`config.mk`:
```
export PLATFORM = asap7
export DESIGN_NAME = jtag_ir_dr_path
export DESIGN_NICKNAME = d
export VERILOG_FILES = /design/src/rtl/jtag_pkg.sv /design/src/rtl/jtag_shift_reg.sv /design/src/rtl/jtag_ir_dr_path.sv
export SDC_FILE = /design/constraint.sdc
export NUM_CORES = 1
export LEC_CHECK = 0
export CAP_MARGIN = 15
export CORE_ASPECT_RATIO = 2
export CORE_MARGIN = 1
export CORE_UTILIZATION = 60
export CORNER = TC
export CTS_CLUSTER_SIZE = 10
export DETAILED_ROUTE_END_ITERATION = 10
export DONT_BUFFER_PORTS = 1
export GPL_TIMING_DRIVEN = 0
export PLACE_DENSITY_LB_ADDON = 0.3
export SKIP_LAST_GASP = 1
export SLEW_MARGIN = 40
export SYNTH_ARGS = -nofsm -noshare
export SYNTH_HDL_FRONTEND = slang
export SYNTH_SLANG_ARGS = --single-unit
```
`constraint.sdc`:
```
# times in ps, capacitances in fF
create_clock -name TCK -period 350 [get_ports TCK]
set_input_delay 52.5 -clock TCK [delete_from_list [all_inputs] [get_ports TCK]]
set_output_delay 52.5 -clock TCK [all_outputs]
set_load 1 [all_outputs]
```
`src/rtl/jtag_pkg.sv`:
```
// Shared JTAG definitions: TAP state encoding, instruction opcodes
// and IR capture pattern, used by the TAP FSM and the data path.
package jtag_pkg;

    localparam int FSM_SIZE = 4;
    localparam int IR_WIDTH = 4;

    typedef logic [FSM_SIZE-1:0] tap_state_t;

    localparam tap_state_t ST_TLR   = 4'hF;
    localparam tap_state_t ST_RTI   = 4'hC;
    localparam tap_state_t ST_SELDR = 4'h7;
    localparam tap_state_t ST_CAPDR = 4'h6;
    localparam tap_state_t ST_SHDR  = 4'h2;
    localparam tap_state_t ST_EX1DR = 4'h1;
    localparam tap_state_t ST_PAUDR = 4'h3;
    localparam tap_state_t ST_EX2DR = 4'h0;
    localparam tap_state_t ST_UPDDR = 4'h5;
    localparam tap_state_t ST_SELIR = 4'h4;
    localparam tap_state_t ST_CAPIR = 4'hE;
    localparam tap_state_t ST_SHIR  = 4'hA;
    localparam tap_state_t ST_EX1IR = 4'h9;
    localparam tap_state_t ST_PAUIR = 4'hB;
    localparam tap_state_t ST_EX2IR = 4'h8;
    localparam tap_state_t ST_UPDIR = 4'hD;

    typedef logic [IR_WIDTH-1:0] opcode_t;

    localparam opcode_t OP_IDCODE  = 4'b0001;
    localparam opcode_t OP_USER    = 4'b0100;
    localparam opcode_t OP_BYPASS  = 4'b1111;
    localparam opcode_t IR_CAPTURE = 4'b0001;

endpackage

```
`src/rtl/jtag_shift_reg.sv`:
```
// Parallel-capture, right-shifting scan register; TDI enters the MSB
// and the LSB is the bit presented towards TDO.
module jtag_shift_reg #(
    parameter int WIDTH = 8
) (
    input  logic             TCK,
    input  logic             TRST,
    input  logic             capture,
    input  logic             shift,
    input  logic [WIDTH-1:0] capture_val,
    input  logic             TDI,
    output logic [WIDTH-1:0] sr,
    output logic             sr_lsb
);

    logic [WIDTH-1:0] sr_q;
    logic [WIDTH-1:0] sr_d;

    always_comb begin
        sr_d = sr_q;
        if (capture) begin
            sr_d = capture_val;
        end else if (shift) begin
            sr_d = {TDI, sr_q[WIDTH-1:1]};
        end
    end

    always_ff @(posedge TCK or posedge TRST) begin
        if (TRST) begin
            sr_q <= '0;
        end else begin
            sr_q <= sr_d;
        end
    end

    assign sr     = sr_q;
    assign sr_lsb = sr_q[0];

endmodule

```
`src/rtl/jtag_ir_dr_path.sv`:
```
// JTAG data path behind the TAP FSM: IR, BYPASS, IDCODE and USER
// registers, TDI->TDO serial path and the USER parallel interface.
module jtag_ir_dr_path
    import jtag_pkg::*;
#(
    parameter int          FSM_SIZE   = jtag_pkg::FSM_SIZE,
    parameter int          IR_WIDTH   = jtag_pkg::IR_WIDTH,
    parameter int          USER_WIDTH = 8,
    parameter logic [31:0] IDCODE_VAL = 32'h1234_5093
) (
    input  logic                  TCK,
    input  logic                  TRST,
    input  logic [FSM_SIZE-1:0]   state,
    input  logic                  TDI,
    output logic                  TDO,
    output logic                  TDO_EN,
    output logic [IR_WIDTH-1:0]   ir,
    input  logic [USER_WIDTH-1:0] user_in,
    output logic [USER_WIDTH-1:0] user_out,
    output logic                  user_upd
);

    // IEEE 1149.1 mandates a 1 in the IDCODE LSB
    if (!IDCODE_VAL[0]) begin : g_idcode_chk
        $error("IDCODE_VAL bit0 must be 1");
    end

    logic [IR_WIDTH-1:0]   ir_q, ir_d;
    logic [IR_WIDTH-1:0]   ir_shift;
    logic                  ir_lsb;
    logic                  bypass_q, bypass_d;
    logic                  idcode_lsb;
    logic [USER_WIDTH-1:0] user_sr;
    logic                  user_lsb;
    logic [USER_WIDTH-1:0] user_out_q, user_out_d;
    logic                  user_upd_q, user_upd_d;
    logic                  tdo_q, tdo_d;
    logic                  tdo_en_q, tdo_en_d;
    logic                  sel_idcode, sel_user, sel_bypass;
    logic                  dr_lsb;

    assign sel_idcode = (ir_q == OP_IDCODE);
    assign sel_user   = (ir_q == OP_USER);
    assign sel_bypass = !sel_idcode && !sel_user;

    jtag_shift_reg #(.WIDTH(IR_WIDTH)) u_ir_sr (
        .TCK        (TCK),
        .TRST       (TRST),
        .capture    (state == ST_CAPIR),
        .shift      (state == ST_SHIR),
        .capture_val(IR_CAPTURE),
        .TDI        (TDI),
        .sr         (ir_shift),
        .sr_lsb     (ir_lsb)
    );

    jtag_shift_reg #(.WIDTH(32)) u_idcode_sr (
        .TCK        (TCK),
        .TRST       (TRST),
        .capture    ((state == ST_CAPDR) && sel_idcode),
        .shift      ((state == ST_SHDR) && sel_idcode),
        .capture_val(IDCODE_VAL),
        .TDI        (TDI),
        .sr         (),
        .sr_lsb     (idcode_lsb)
    );

    jtag_shift_reg #(.WIDTH(USER_WIDTH)) u_user_sr (
        .TCK        (TCK),
        .TRST       (TRST),
        .capture    ((state == ST_CAPDR) && sel_user),
        .shift      ((state == ST_SHDR) && sel_user),
        .capture_val(user_in),
        .TDI        (TDI),
        .sr         (user_sr),
        .sr_lsb     (user_lsb)
    );

    always_comb begin
        ir_d       = ir_q;
        bypass_d   = bypass_q;
        user_out_d = user_out_q;
        user_upd_d = 1'b0;
        if (state == ST_TLR) begin
            ir_d = OP_IDCODE;
        end else if (state == ST_UPDIR) begin
            ir_d = ir_shift;
        end
        if (sel_bypass && state == ST_CAPDR) begin
            bypass_d = 1'b0;
        end else if (sel_bypass && state == ST_SHDR) begin
            bypass_d = TDI;
        end
        if (sel_user && state == ST_UPDDR) begin
            user_out_d = user_sr;
            user_upd_d = 1'b1;
        end
    end

    always_ff @(posedge TCK or posedge TRST) begin
        if (TRST) begin
            ir_q       <= OP_IDCODE;
            bypass_q   <= 1'b0;
            user_out_q <= '0;
            user_upd_q <= 1'b0;
        end else begin
            ir_q       <= ir_d;
            bypass_q   <= bypass_d;
            user_out_q <= user_out_d;
            user_upd_q <= user_upd_d;
        end
    end

    always_comb begin
        unique case (1'b1)
            sel_idcode: dr_lsb = idcode_lsb;
            sel_user:   dr_lsb = user_lsb;
            default:    dr_lsb = bypass_q;
        endcase
    end

    // TDO keeps its last value outside shift states
    always_comb begin
        tdo_d    = tdo_q;
        tdo_en_d = 1'b0;
        if (state == ST_SHIR) begin
            tdo_d    = ir_lsb;
            tdo_en_d = 1'b1;
        end else if (state == ST_SHDR) begin
            tdo_d    = dr_lsb;
            tdo_en_d = 1'b1;
        end
    end

    always_ff @(negedge TCK or posedge TRST) begin
        if (TRST) begin
            tdo_q    <= 1'b0;
            tdo_en_q <= 1'b0;
        end else begin
            tdo_q    <= tdo_d;
            tdo_en_q <= tdo_en_d;
        end
    end

    assign ir       = ir_q;
    assign user_out = user_out_q;
    assign user_upd = user_upd_q;
    assign TDO      = tdo_q;
    assign TDO_EN   = tdo_en_q;

endmodule
```
==> results.md, run 1 <==
- Final max-slew violation count: 0
- Violation count after the first detailed-route iteration: slightly below 50
- Critical path fanouts, max: 2
- CTS Buf Count: 9
- Total number of vias: around 2.5k
- Mapped cell area: between 30 and 40 um2
- Worst Tran Pin Value: around 57 ps
- Clk root buf: BUFx4_ASAP7_75t_R
- Initial core utilization: about three fifths
- CP delay by family, top: flip-flops
- Gp weighted congestion: ~0.49
- Total die area: between 100 and 150 um2
- Proportion of layout cells with a drive suffix above 1: 22.2%
- Max Clock Skew: roughly 13 ps
- Wire length per cell: between 1.5 and 2 um
- Global-route total usage across every layer: 8.49%
- Worst-Skew Late Latency: 70 ps
- Fill cell count: approximately 320
- Number of core rows: between 40 and 50
- Core outline area: roughly 65 um2
- Leakage component of the power: ~34 nW
- Result of the run: finished, violations left
- Average vias per placed instance: between 6 and 7
- Critical path buffer and inverter count: 1
- Remaining antenna violation count: 0
- Power per Cell Area: 12000 mW/mm2
- Final setup slack of the worst path: -26.8 ps
- Yosys top cell area share: a little under three fifths
- Setup slack after placement: -51.2 ps
- Drt drc: 0
- Post-Syn Instances: ~240
- Final non-filler cell total: ~420
- Setup repair after global routing missed its margin: yes
- Placed wire-length estimate: 482 um
- Total placed cells including tap cells: around 390
- CTS clk-pin slew, worst paths: about 19 ps
- Final antenna diode count: 0
- Final hold violations: 0
- Worst slew slack as a fraction of its limit: between 80% and 90%
- Routed WL: 678 um
- Critical path required time: about 300 ps
- Synth area leader: DFFASRHQNx1_ASAP7_75t_R
- Average size of a mapped cell: 0.164 um2
- Number of primary I/O pins: 30
- Sequential area share after synthesis: a little under three fifths
- Largest cells by area after synthesis: DFFASRHQNx1_ASAP7_75t_R, OAI21x1_ASAP7_75t_R, OR3x1_ASAP7_75t_R
- Vias in the first global route: ~2.4k
- Worst path slowest cell: DFFASRHQNx1_ASAP7_75t_R
- Max Root-Sink Buffers: 2
- First drt pass iteration count: 4
- Worst setup path class: flip-flop to output pin
- Series of cell instances along the critical path: INVx1
- CTS tree: done
- Residual overflow from global routing: 0
- Die Ht: around 14 um
- Hold Crit Class: input port to flip-flop
- Total number of nets in the final design: ~340
- Most used flip-flop cell after synthesis: DFFASRHQNx1_ASAP7_75t_R
- Element type at the critical path start: flip-flop
- Unique masters post-synth: 23
- IR Drop Worst-Case VDD: about 8.9 mV
- Slowest stage delay, CP: 59 ps
- Setup TNS Final: -71.3 ps
- Synth Register Bits: 60
- Most numerous cell in the Yosys netlist: DFFASRHQNx1_ASAP7_75t_R
- Count of buffers from port buffering: 0
- Share of async-settable or async-resettable flops after synthesis: 100%
- Total area of sequential cells: about 23 um2
- CP endpoint kind: output pin
- H-tree Lvls: 3
- Wire length of the first global-routing pass: roughly 1100 um
- Number of max-capacitance violations reported: 0
- Top cells by count, synth: DFFASRHQNx1_ASAP7_75t_R, OR3x1_ASAP7_75t_R, OAI21x1_ASAP7_75t_R, AOI21x1_ASAP7_75t_R, NAND2x1_ASAP7_75t_R
- Maximum number of pins on one net before global-route repair: 61
- Die X: between 7 and 8 um
- Final setup violation count: 3
- Yosys warning count: 1
- Violated checks: negative setup slack
- Post_cts resized: 0
- Multi-input logic area: approximately 15 um2
- Critical Path AT: approximately 320 ps
- P&R area growth vs syn: 21.5%
- Sinks on the clock net: 60
## cells by family (layout without fill, tap and decap cells)
family                 Yosys count  after routing  share of synthesized area [%]
other                            1             60                          0.110
DFF                             60             60                           57.0
AOI/OAI and AO/OA               69             69                           19.6
and+or+nand+nor                 78             78                           17.5
buffers and inverters           36             67                           5.81
## cell type report
class | instances | area share (%)
tap | 84 | 5.05
clock inverter | 2 | 0.180
inverter | 21 | 2.05
tie | 60 | 5.41
multi-input combinational | 147 | 30.6
timing repair buffer | 14 | 3.28
clock buffer | 16 | 3.85
sequential | 60 | 46.9
buffer | 14 | 2.71
## power by group
group	internal [mW]	leakage, nW	switching, mW	total [mW]
Clock	0.0955	2.35	0.0694	0.165
Sequential	0.264	10.4	0.0483	0.312
Combinational	0.0524	21.1	0.0520	0.104
Total	0.411	33.8	0.170	0.581
## layout by cell type, fill, tap and decap left out, drive strengths merged
master and count:
DFFASRHQN 60, TIEHI 60, BUF 44, OR3 33, OAI21 26, INV 23, NAND2 20, AOI21 20
AND3 16, OA21 10, OA211 8, AO21 4, NOR2 4, OR2 3, AND2 2, OAI22 1
## worst paths after layout
kind	start	end	slack, ps	cells past startpoint
min reg2reg	u_idcode_sr.sr[6]	u_idcode_sr.sr[6]	55	1
min	state[0]	u_ir_sr.sr[0]	7	2
min in group asynchronous	TRST	u_idcode_sr.sr[19]	8	3
max in group asynchronous	TRST	TDO	124	4
max reg2reg	ir[2]	TDO	-24	5
max	TDO	TDO	-27	1
## per-stage QoR
stage | hold WS, ps | utilization [%] | cell area, um2 | total power, mW
2_1_floorplan | 53.9 | - | 42.5 | 0.398
3_3_place_gp | 55.1 | 69.3 | 45.0 | 0.410
3_5_place_dp | 55.7 | 69.3 | 45.0 | 0.413
4_1_cts | 5.04 | 73.0 | 47.4 | 0.579
5_1_grt | 3.58 | 74.7 | 48.5 | 0.600
6_report | 7.05 | 74.7 | 48.5 | 0.581
## registers in the layout, summed over array words and instances (netlist names)
register / count
u_idcode_sr.sr: 32
u_user_sr.sr: 8
user_out: 8
ir: 4
u_ir_sr.sr: 4
TDO: 1
TDO_EN: 1
bypass_q: 1
user_upd: 1
## routing by layer
layer / global-route usage, % / up-vias / wire (um)
M1: - / 935 / -
M2: 15.4 / 1456 / 204
M3: 18.4 / 120 / 389
M4: 2.99 / 36 / 47
M5: 4.73 / 0 / 36
M6: 0 / 0 / 0
M7: 0 / - / 0
## what timing repair did
| item | in CTS | in global routing |
|---|---|---|
| endpoints found under the hold margin | 3 | 12 |
| hold buffers | 1 | 2 |
| setup buffers | 5 | 4 |
| pin swaps | 1 | 3 |
| endpoints found under the setup margin | 3 | 3 |
No activity file was read; power rests on OpenSTA's default activity.
==> run 2, diff against run 1 <==
--- a/config.mk
+++ b/config.mk
@@ -10,7 +10,6 @@
 export CORE_MARGIN = 1
 export CORE_UTILIZATION = 60
 export CORNER = TC
-export CTS_CLUSTER_SIZE = 10
 export DETAILED_ROUTE_END_ITERATION = 10
 export DONT_BUFFER_PORTS = 1
 export GPL_TIMING_DRIVEN = 0
@@ -19,4 +18,6 @@
 export SLEW_MARGIN = 40
 export SYNTH_ARGS = -nofsm -noshare
 export SYNTH_HDL_FRONTEND = slang
+export SYNTH_HIERARCHICAL = 1
+export SYNTH_MINIMUM_KEEP_SIZE = 0
 export SYNTH_SLANG_ARGS = --single-unit
==> run 2 against run 1 <==
Power is 32% higher. Register-to-register slack improved by 10 ps. Largest cell class unchanged. Critical path type unchanged. Flip-flop and latch count unchanged. Worst hold slack worse by 5.5 ps. Die area is 16% higher. Combinational power increased to 2.5 times the previous value. The run still ends with negative setup slack unresolved. Final cell count increased by 35%. Critical path depth stayed put. Count of clock-buffer cells in the layout decreased by 5. Clock skew shrank 1.8 ps. Critical endpoint unchanged.
==> results.md, run 2 <==
- Worst path slowest cell: DFFASRHQNx1_ASAP7_75t_R
- Routed WL: 803 um (+18%)
- Total placed cells including tap cells: 530 (+37%)
- H-tree Lvls: 3 (unchanged)
- Initial core utilization: 61.6% (+0.14 points)
- Hold Crit Class: input port to async pin
- Maximum number of pins on one net before global-route repair: 33 (-46%)
- Total number of vias: 3207 (+26%)
- Final setup violation count: 3 (unchanged)
- Worst Tran Pin Value: 140 ps (+82.8 ps)
- Post_cts resized: 0 (unchanged)
- Setup repair after global routing missed its margin: yes
- Worst-Skew Late Latency: 71 ps (about the same)
- Violated checks: negative setup slack
- Most common library cell in the layout ignoring fill and taps: TIEHIx1_ASAP7_75t_R
- Series of cell instances along the critical path: INVx1
- CP endpoint kind: output pin
- Average vias per placed instance: 5.68 (-6.8%)
- Final non-filler cell total: 565 (+35%)
- Leakage component of the power: 41.8 nW (+24%)
- CP delay by family, top: flip-flops
- Final hold violations: 0 (unchanged)
- Critical Path AT: 327 ps (+2 ps)
- Post-Syn Instances: 347 (+42%)
- Max Clock Skew: 11.6 ps (-1.79 ps)
- Highest-count cells in the layout ignoring fill and taps: TIEHIx1_ASAP7_75t_R, INVx1_ASAP7_75t_R, DFFASRHQNx1_ASAP7_75t_R
- Count of buffers from port buffering: 0 (unchanged)
- Result of the run: finished, violations left
- Flip-flop count of the largest register, all copies and words added: 32 (unchanged)
- Violation count after the first detailed-route iteration: 40 (-18%)
- Drt drc: 0 (unchanged)
- Proportion of layout cells with a drive suffix above 1: 34.0% (+12 points)
- Gp weighted congestion: 0.571 (+16%)
- Mapped cell area: 47.9 um2 (+20%)
- Final antenna diode count: 0 (unchanged)
- Number of max-capacitance violations reported: 0 (unchanged)
- Remaining antenna violation count: 0 (unchanged)
- Average size of a mapped cell: 0.138 um2 (-16%)
- Core outline area: 77.8 um2 (+20%)
- P&R area growth vs syn: 20.5%
- Critical path required time: 298 ps (about the same)
- Worst setup path class: flip-flop to output pin
- CTS Buf Count: 9 (unchanged)
- Final setup slack of the worst path: -29.0 ps (-2.23 ps)
- Element type at the critical path start: flip-flop
- Wire length of the first global-routing pass: 1350 um (+24%)
- Total number of nets in the final design: 483 (+40%)
- Total die area: 122 um2 (+16%)
- Placed wire-length estimate: 591 um (+22%)
- Global-route total usage across every layer: 8.80% (+0.31 points)
- Critical path buffer and inverter count: 1 (unchanged)
- Die Ht: 14.6 um (+8.2%)
- Critical path fanouts, max: 2 (unchanged)
- Slowest stage delay, CP: 60 ps (about the same)
- Number of primary I/O pins: 30 (unchanged)
- CTS clk-pin slew, worst paths: 21 ps (+2 ps)
- Wire length per cell: 1.42 um (-12%)
- First drt pass iteration count: 4 (unchanged)
- Final hold slack: 1.55 ps (-5.51 ps)
- Worst slew slack as a fraction of its limit: 56.2% (-26 points)
- Final max-slew violation count: 0 (unchanged)
- Fill cell count: 410 (+30%)
- Vias in the first global route: 3125 (+30%)
- Sinks on the clock net: 60 (unchanged)
- IR Drop Worst-Case VDD: 3.19 mV (-64%)
- Die X: 8.32 um (+7.1%)
- Overall Power: 0.770 mW (+32%)
- Max Root-Sink Buffers: 2 (unchanged)
- Yosys warning count: 35 (+34)
- Power per Cell Area: 13300 mW/mm2 (+11%)
- Clk root buf: BUFx4_ASAP7_75t_R
- CTS tree: done
- Number of core rows: 46 (+9.5%)
- Residual overflow from global routing: 0 (unchanged)
==> run 2: changes by cell type in the layout (fill, tap and decap cells not counted), sizes merged, moves of 20 or more <==
cell / change
AO21: +48
AOI21: -20
INV: +56
NAND2: +22
OA211: +33
OAI21: -24
OR3: -27
TIELO: +24
==> run 2: metal layers <==
metal	GRT usage (%)	part of all wire (%)	vias up	wire [um]
M3	20.6	58	140	469
M4	3.67	7.3	25	59
M1	-	-	1270	-
M2	15.4	31	1772	246
M6	0	0	0	0
M5	2.93	3.4	0	27
M7	0	0	-	0
==> run 2: cell type report <==
type	count	area (um2)	area share, %
tie	96	4.20	7.27
buffer	22	2.92	5.05
multi-input combinational	187	18.7	32.4
clock inverter	7	0.496	0.858
inverter	72	3.30	5.71
tap	92	2.68	4.65
clock buffer	11	1.30	2.25
sequential	60	22.7	39.4
timing repair buffer	18	1.39	2.40
==> run 2: power by group <==
| part | switching [mW] | internal (mW) |
|---|---|---|
| Sequential | 0.0552 | 0.294 |
| Combinational | 0.0987 | 0.166 |
| Clock | 0.0810 | 0.0747 |
| Total | 0.235 | 0.535 |
==> run 2: final timing paths <==
check | start | end | slack, ps | depth (start not counted)
worst max register to register | ir[0] | TDO | -14 | 4
min in group TCK | user_in[3] | u_user_sr/sr[3] | 7 | 2
worst min register to register | bypass_q | bypass_q | 59 | 1
worst min-delay path | TRST | u_idcode_sr/sr[31] | 2 | 1
max in group asynchronous | TRST | TDO | 155 | 1
worst max-delay path | TDO | TDO | -29 | 1
==> run 2: per-stage QoR <==
step / setup WS, ps / setup TNS (ps) / util (%) / area, um2
after floorplan: -27.7 / -27.7 / - / 51.9
after detailed placement: -33.1 / -33.1 / 70.2 / 54.6
after global placement: -32.2 / -32.2 / 70.2 / 54.6
after global routing: -36.5 / -83.2 / 74.2 / 57.8
after CTS: -31.8 / -67.9 / 73.9 / 57.5
final: -29.0 / -63.7 / 74.2 / 57.8
==> run 2: timing repair <==
action                                 4_1_cts  5_1_grt
setup buffers                                4        1
hold buffers                                11        2
endpoints found under the hold margin       21        9
setup endpoints to repair                    3        3
pin swaps                                    2        0
